**src/rtl/motor_dense_seq_relu_in.sv**
```systemverilog
// motor_dense_seq_relu_in: one-MAC dense layer after ReLU; weights/biases from a sync ROM, Q7.11 wrapped outputs
module motor_dense_seq_relu_in #(
  parameter int N_IN  = 16,
  parameter int N_OUT = 8,
  parameter int ACC_W = 40,
  localparam int W_AW = $clog2(N_IN * N_OUT),
  localparam int B_AW = (N_OUT > 1) ? $clog2(N_OUT) : 1,
  localparam int IW   = $clog2(N_IN)
) (
  input  logic            ap_clk,
  input  logic            ap_rst_n,
  input  logic [16:0]     in_data,
  input  logic            in_valid,
  output logic            in_ready,
  output logic [W_AW-1:0] w_addr,
  output logic [B_AW-1:0] b_addr,
  output logic            rom_en,
  input  logic [17:0]     w_q,
  input  logic [17:0]     b_q,
  output logic [17:0]     out_data,
  output logic            out_valid,
  input  logic            out_ready,
  output logic            out_last
);
  typedef enum logic [1:0] {S_LOAD, S_MAC, S_FLUSH, S_OUT} state_t;
  state_t            state_q;
  logic [IW-1:0]     i_q, k_q;
  logic [B_AW-1:0]   neuron_q;
  logic [ACC_W-1:0]  acc_q, acc_d;
  logic              mac_v_q, first_q, in_ready_q, out_valid_q, out_last_q;
  logic [17:0]       out_data_q;
  logic [16:0]       buf_q [N_IN];
  logic signed [35:0] prod;
  logic              take, last_i;
  assign take      = in_valid && in_ready_q;
  assign last_i    = i_q == IW'(N_IN - 1);
  assign in_ready  = in_ready_q;
  assign out_valid = out_valid_q;
  assign out_data  = out_data_q;
  assign out_last  = out_last_q;
  assign rom_en    = state_q == S_MAC;
  assign w_addr    = rom_en ? W_AW'(neuron_q) * W_AW'(N_IN) + W_AW'(i_q) : '0;
  assign b_addr    = rom_en ? neuron_q : '0;
  // ROM data lags the address by one cycle; k_q/first_q track which sample it belongs to
  always_comb begin
    prod  = $signed({1'b0, buf_q[k_q]}) * $signed(w_q);
    acc_d = (first_q ? {{(ACC_W-18){b_q[17]}}, b_q} << 11 : acc_q) + {{(ACC_W-36){prod[35]}}, prod};
  end
  always_ff @(posedge ap_clk) begin
    if (take) buf_q[i_q] <= in_data;
  end
  always_ff @(posedge ap_clk or negedge ap_rst_n) begin
    if (!ap_rst_n) begin
      state_q     <= S_LOAD;
      i_q         <= '0;
      k_q         <= '0;
      neuron_q    <= '0;
      acc_q       <= '0;
      mac_v_q     <= 1'b0;
      first_q     <= 1'b0;
      in_ready_q  <= 1'b0;
      out_valid_q <= 1'b0;
      out_last_q  <= 1'b0;
      out_data_q  <= '0;
    end else begin
      mac_v_q <= state_q == S_MAC;
      first_q <= state_q == S_MAC && i_q == '0;
      k_q     <= i_q;
      if (mac_v_q) acc_q <= acc_d;
      case (state_q)
        S_LOAD: begin
          in_ready_q <= !(take && last_i);
          if (take) begin
            i_q <= last_i ? '0 : i_q + 1'b1;
            if (last_i) begin
              state_q  <= S_MAC;
              neuron_q <= '0;
            end
          end
        end
        S_MAC: begin
          i_q <= last_i ? '0 : i_q + 1'b1;
          if (last_i) state_q <= S_FLUSH;
        end
        S_FLUSH: state_q <= S_OUT;
        default: begin
          if (!out_valid_q) begin
            out_valid_q <= 1'b1;
            out_data_q  <= acc_q[28:11];
            out_last_q  <= neuron_q == B_AW'(N_OUT - 1);
          end else if (out_ready) begin
            out_valid_q <= 1'b0;
            out_last_q  <= 1'b0;
            if (out_last_q) begin
              state_q    <= S_LOAD;
              in_ready_q <= 1'b1;
            end else begin
              neuron_q <= neuron_q + 1'b1;
              state_q  <= S_MAC;
            end
          end
        end
      endcase
    end
  end
endmodule

```
**config.mk**
```make
export PLATFORM = ihp-sg13g2
export DESIGN_NAME = motor_dense_seq_relu_in
export DESIGN_NICKNAME = d
export VERILOG_FILES = /design/src/rtl/motor_dense_seq_relu_in.sv
export SDC_FILE = /design/constraint.sdc
export NUM_CORES = 1
export LEC_CHECK = 0
export ABC_AREA = 1
export BUFFER_PORTS_ARGS = -buffer_cell sg13g2_buf_2
export CELL_PAD_IN_SITES_DETAIL_PLACEMENT = 0
export CELL_PAD_IN_SITES_GLOBAL_PLACEMENT = 1
export CORE_MARGIN = 25
export CORE_UTILIZATION = 50
export DETAILED_ROUTE_END_ITERATION = 8
export PLACE_DENSITY_LB_ADDON = 0.1
export SLEW_MARGIN = 5
export SYNTH_ARGS = -nofsm -noshare
export SYNTH_HDL_FRONTEND = slang
export SYNTH_SLANG_ARGS = --single-unit
```
**constraint.sdc**
```tcl
create_clock -name ap_clk -period 6.4 [get_ports ap_clk]
set_clock_uncertainty 0.2 [all_clocks]
set_input_delay 1.28 -clock ap_clk [delete_from_list [all_inputs] [get_ports ap_clk]]
set_output_delay 1.28 -clock ap_clk [all_outputs]
set_load 0.1 [all_outputs]
```
==> results of run 1 <==
[stage by stage]
stage / hold slack [ps] / cells / utilization / setup WS (ps)
2_1_floorplan: -8.93 / 4167 / - / 1200
3_3_place_gp: 36.5 / 4312 / 0.525 / 562
3_5_place_dp: 35.3 / 4312 / 0.525 / 428
4_1_cts: 44.5 / 4371 / 0.551 / 423
5_1_grt: 54.6 / 4371 / 0.551 / 5.16
6_report: 44.3 / 4371 / 0.551 / 711
[flip-flops by register name, indices dropped and copies added, names as in the netlist]
register   cells
in_ready       1
neuron_q       3
i_q            4
first_q        1
buf_q        272
state_q        2
k_q            4
acc_q         29
mac_v_q        1
out_data      18
out_valid      1
out_last       1
[logic make-up after synthesis]
| group | after synthesis |
|---|---|
| compound gates | 707 |
| xor+xnor | 518 |
| buf+inv | 527 |
| flops | 337 |
| mux | 8 |
| other cells | 1 |
| simple gates | 1798 |
[cell type report]
type                    count  area, um2  area share
inverters                 312       1780      0.0327
tie cells                 272       1970      0.0362
clock buffers              58       2630      0.0483
flip-flops and latches    337      16500       0.303
clock inverters             1       5.44   0.0000999
multi-input cells        3031      28800       0.528
repair buffers            360       2800      0.0514
[placed cells by master (no fill, tap or decap)]
master,synthesis,final
nand2_1,778,775
o21ai_1,404,404
nor2_1,360,360
dfrbpq_1,337,336
inv_1,299,299
xnor2_1,277,277
tiehi,1,272
buf_1,133,261
nand3_1,259,259
xor2_1,241,241
a21oi_1,228,228
nand2b_1,137,137
nor2b_1,100,100
buf_2,17,98
buf_16,14,58
and2_1,54,54
a21o_1,52,52
nand2_2,47,50
a22oi_1,16,16
nand3b_1,15,15
or2_1,15,15
nor3_1,13,13
nor2_2,10,10
mux2_1,8,8
inv_2,7,8
a21oi_2,6,6
nand4_1,5,5
inv_4,3,3
nand2b_2,3,3
inv_8,2,2
nor4_1,1,1
a221oi_1,1,1
inv_16,1,1
nor2b_2,1,1
dfrbpq_2,0,1
buf_4,23,1
[per-layer routing]
layer | global-route usage | vias up | part of all wire
Metal5 | 0 | - | 0.00017
Metal2 | 0.212 | 10920 | 0.48
Metal1 | - | 13268 | -
Metal3 | 0.184 | 282 | 0.50
Metal4 | 0.000348 | 2 | 0.015
[timing repair]
item,CTS,global route
resized for setup,0,9
endpoints found under the setup margin,0,6
hold endpoints to repair,0,0
[critical path, delay by kind of cell, from the launching register on]
kind	cells	cell delay [ps]
and+or+nand+nor	22	1890
xor gates and xnor gates	10	1610
DFF	1	260
AOI/OAI and AO/OA	2	230
buffers and inverters	9	1380
[worst min-delay path by stage]
stage / start / slack (ps) / depth (start not counted) / end
final: i_q[3]$_DFFE_PN0P_ / 40 / 0 / k_q[3]$_DFF_PN0_
after global routing: i_q[3]$_DFFE_PN0P_ / 50 / 0 / k_q[3]$_DFF_PN0_
after CTS: i_q[3]$_DFFE_PN0P_ / 40 / 0 / k_q[3]$_DFF_PN0_
after detailed placement: i_q[3]$_DFFE_PN0P_ / 40 / 0 / k_q[3]$_DFF_PN0_
after global placement: i_q[3]$_DFFE_PN0P_ / 40 / 0 / k_q[3]$_DFF_PN0_
after floorplan: i_q[0]$_DFFE_PN0P_ / -9 / 0 / k_q[0]$_DFF_PN0_
==> summary.txt, run 1 <==
max-fanout violation count -> 0
Final setup viols -> 0
Root Buffer -> buf_16
Area after DPL -> 0.0518 mm2
critical path class -> flop to flop
leading area contributor after synthesis -> dfrbpq_1
Worst Path Required -> 6380 ps
TritonCTS clock tree -> done
WL Metal4 -> 1560 um
status -> finished clean
initial cell density of the core -> 0.504
DRC violations left -> 0
Row Count -> 83
Post-Syn Area per Cell -> 12.8 um2
R2R Path End -> acc_q[28]$_DFFE_PN0P_
P&R area growth vs syn -> 9.37%
Reg2Reg Setup Slack -> 710 ps
WL/cell -> 23.3 um
nature of the critical path startpoint -> flop
crit path DAT -> 5670 ps
most frequent cell after synthesis -> nand2_1
# IOs -> 89
n_taps -> 0
Ant. Diodes -> 0
XOR/XNOR share of the synthesized area -> 0.151
grt ovf -> 0
Worst Setup EP -> acc_q[28]$_DFFE_PN0P_
Via-to-Cell Ratio -> 5.60
FILL cells -> 5882
vias in the first global route -> 24898
FF-to-FF path depth -> 43
Total Wirelength -> 102000 um
vias -> 24472
Hold Fails Final Rpt -> 0
Reg-to-Reg Start -> k_q[2]$_DFF_PN0_
slowest stage cell, crit path -> dfrbpq_2
CTS Buffer Depth -> 3
initial antenna violation count -> 0
HPWL after detailed placement -> 84000 um
relative slew slack -> 0.831
commonest register cell after synthesis -> dfrbpq_1
mapped cell area -> 0.0498 mm2
main combinational cell family by area after synthesis -> simple AND/OR/NAND/NOR gates
GR Util All Layers -> 0.0985
share of cells above drive strength 1 -> 0.0554
wire length on Metal3 -> 51100 um
Worst Path Max Fanout -> 8
Final Max Slew Viols -> 0
TNS Setup -> 0 ps
most frequent cells after synthesis -> 778 x nand2_1, 404 x o21ai_1, 360 x nor2_1
Die ar. -> 0.134 mm2
pin count of the biggest net entering global routing -> 9
Die W -> 366 um
first-pass GRT wire length -> 158000 um
simple-gate share of the synthesized area -> 0.290
max incr delay on CP -> 260 ps
Worst-Skew Late Latency -> 300 ps
Final min period -> 5690 ps
CORE AREA -> 0.0988 mm2
Pre-antenna DRT Iters -> 5
final instance area -> 0.0545 mm2
sequential area share after synthesis -> 0.331
NumNets Final -> 4423
Final GP Congestion -> 0.510
postcts setup bufs -> 0
CTS Buf Count -> 52
post-synthesis compound-gate area fraction -> 0.134
final period utilization -> 0.889
CP endpoint kind -> flop
most used cell, CP -> xor2_1
Routed Antenna Nets -> 0
max_cap viols -> 0
multiplexer share of the synthesized area -> 0.00291
Crit. Startpoint -> k_q[2]$_DFF_PN0_
Slew @ Worst Pin -> 423 ps
Port Buf Inserts -> 88
Yosys warnings -> 1
H-tree Lvls -> 3
Initial DRC Count -> 1068
total clock sinks -> 337
die height -> 366 um
fmax -> 0.176 GHz
RSZ-0062 raised after global routing -> no
clock-pin slew on the worst setup and hold paths -> 40 ps
hold_buf cts -> 0
Synth Register Bits -> 337
Area contributors post-synth -> dfrbpq_1 33%, nand2_1 11%, xnor2_1 8.1%, o21ai_1 7.4%, xor2_1 7.0%
Metal2 WL -> 49300 um
Yosys cell types -> 36
area fraction of the dominant cell type after synthesis -> 0.331
gate count of the mapped netlist -> 3896
worst min path class -> flop to flop
Power of run 1 is not shown: default switching activity piles up to over one toggle a cycle in this logic, so the estimate is an artifact.
==> run 2: changes to the inputs <==
==> constraint.sdc (replaced) <==
create_clock -name ap_clk -period 6.4 [get_ports ap_clk]
set_clock_uncertainty 0.2 [all_clocks]
set_input_delay 0.64 -clock ap_clk [delete_from_list [all_inputs] [get_ports ap_clk]]
set_output_delay 0.64 -clock ap_clk [all_outputs]
set_load 0.1 [all_outputs]
==> run 2 against run 1 <==
Highest routed layer unchanged. Die area unchanged. Final cell count down 0.14%. Final area barely moved. First-iteration DRC count is 9.0% lower. Via count fell by 0.29%. Hold slack improved by 9.5 ps.
==> summary.txt, run 2 (synthesis gave the netlist of run 1 again) <==
max-fanout violation count -> 0 (unchanged)
grt ovf -> 0 (unchanged)
FF-to-FF path depth -> 39 (-9.3%)
max incr delay on CP -> 340 ps (+80 ps)
Final Max Slew Viols -> 0 (unchanged)
DRC violations left -> 0 (unchanged)
hold_buf cts -> 0 (unchanged)
Via-to-Cell Ratio -> 5.59 (-0.15%)
R2R Path End -> acc_q[28]$_DFFE_PN0P_
Worst Path Required -> 6370 ps (about the same)
DP Cell Count -> 4306 (-0.14%)
commonest non-fill, non-tap cells in the layout -> 777 x nand2_1, 404 x o21ai_1, 360 x nor2_1
relative slew slack -> 0.837 (+0.00562)
Pre-antenna DRT Iters -> 5 (unchanged)
nature of the critical path startpoint -> flop
vias -> 24402 (-0.29%)
Hold Fails Final Rpt -> 0 (unchanged)
Routed Antenna Nets -> 0 (unchanged)
slowest stage cell, crit path -> dfrbpq_1
NumNets Final -> 4417 (-0.14%)
CTS Buf Count -> 52 (unchanged)
most flop-heavy register -> buf_q
clock-pin slew on the worst setup and hold paths -> 30 ps (about the same)
crit path DAT -> 5770 ps (+100 ps)
critical path class -> flop to flop
H-tree Lvls -> 3 (unchanged)
post_cts resized -> 0 (unchanged)
Root Buffer -> buf_16
Initial DRC Count -> 972 (-9.0%)
first-pass GRT wire length -> 159000 um (+0.86%)
TNS Setup -> 0 ps (unchanged)
Worst-Skew Late Latency -> 290 ps (about the same)
Final GP Congestion -> 0.508 (-0.43%)
final period utilization -> 0.906 (+0.0166)
Ant. Diodes -> 0 (unchanged)
Reg-to-Reg Start -> k_q[0]$_DFF_PN0_
postcts setup bufs -> 0 (unchanged)
TritonCTS clock tree -> done
initial antenna violation count -> 0 (unchanged)
status -> finished clean
# IOs -> 89 (unchanged)
Crit. Startpoint -> k_q[0]$_DFF_PN0_
pin count of the biggest net entering global routing -> 9 (unchanged)
GR Util All Layers -> 0.0995 (+0.000979)
most common cell after layout, fill and taps aside -> nand2_1
Die W -> 366 um (unchanged)
Total Wirelength -> 103000 um (+0.68%)
initial cell density of the core -> 0.504 (unchanged)
Row Count -> 83 (unchanged)
P&R area growth vs syn -> 9.26% (about the same)
Largest register FFs -> 272 (unchanged)
Worst Setup EP -> acc_q[28]$_DFFE_PN0P_
die height -> 366 um (unchanged)
FF+latch area -> 0.0165 mm2 (unchanged)
HPWL after detailed placement -> 84400 um (+0.47%)
Slew @ Worst Pin -> 409 ps (-14.1 ps)
n_taps -> 0 (unchanged)
share of cells above drive strength 1 -> 0.0548 (-0.000611)
Non-Filler Instances -> 4365 (-0.14%)
WL/cell -> 23.5 um (+0.82%)
Port Buf Inserts -> 88 (unchanged)
worst min path class -> flop to flop
vias in the first global route -> 25113 (+0.86%)
FILL cells -> 5842 (-0.68%)
Reg2Reg Setup Slack -> 600 ps (-110 ps)
RSZ-0062 raised after global routing -> no
fmax -> 0.173 GHz (-1.8%)
Min-Delay Startpoint -> i_q[3]$_DFFE_PN0P_
CP endpoint kind -> flop
max_cap viols -> 0 (unchanged)
Worst Path Max Fanout -> 8 (unchanged)
CTS Buffer Depth -> 3 (unchanged)
Final min period -> 5800 ps (+106 ps)
total clock sinks -> 337 (unchanged)
CORE AREA -> 0.0988 mm2 (unchanged)
Final setup viols -> 0 (unchanged)
multi-input logic area -> 0.0288 mm2 (about the same)
Die ar. -> 0.134 mm2 (unchanged)
==> run 2: cell types whose count changed in the layout (fill, tap and decap cells not counted), sizes merged <==
cell | before | now
buf | 418 | 412
==> run 2: layout make-up <==
type,instances,share of cell area
repair buffers,354,0.0506
inverters,312,0.0327
tie cells,272,0.0363
clock inverters,1,0.000133
multi-input cells,3031,0.529
flip-flops and latches,337,0.303
clock buffers,58,0.0483
==> run 2: worst max-delay path, delay by kind of cell, from the launching register on <==
kind	cells	cell delay [ps]
AO/OA/AOI/OAI	3	270
XOR/XNOR	11	1710
AND/OR/NAND/NOR	20	2020
flip-flops	1	340
buffers and inverters	5	1110
==> run 2: metrics by stage <==
stage / hold slack, ps / setup WS [ps] / area (um2) / util
floorplan: -8.93 / 1840 / 51800 / -
global placement: 36.7 / 617 / 51800 / 0.524
detailed placement: 38.6 / 482 / 51800 / 0.524
CTS: 49.2 / 441 / 54400 / 0.551
global route: 65.0 / 10.9 / 54400 / 0.551
finish: 53.8 / 605 / 54400 / 0.551
==> run 2: worst min-delay path by stage <==
stage | slack, ps | cells past startpoint | end
floorplan | -9 | 0 | k_q[0]$_DFF_PN0_
global placement | 40 | 0 | k_q[3]$_DFF_PN0_
detailed placement | 40 | 0 | k_q[3]$_DFF_PN0_
CTS | 50 | 0 | k_q[2]$_DFF_PN0_
global route | 60 | 0 | k_q[3]$_DFF_PN0_
finish | 50 | 0 | k_q[3]$_DFF_PN0_
==> run 2: routing by layer <==
metal | wire [um] | vias to the layer above | global-route usage | share of wire
Metal1 | - | 13262 | - | -
Metal4 | 1580 | 4 | 0.000727 | 0.015
Metal2 | 49700 | 10907 | 0.214 | 0.48
Metal5 | 39 | - | 0.000179 | 0.00038
Metal3 | 51300 | 229 | 0.185 | 0.50
Power of run 2 is left out for the same reason.
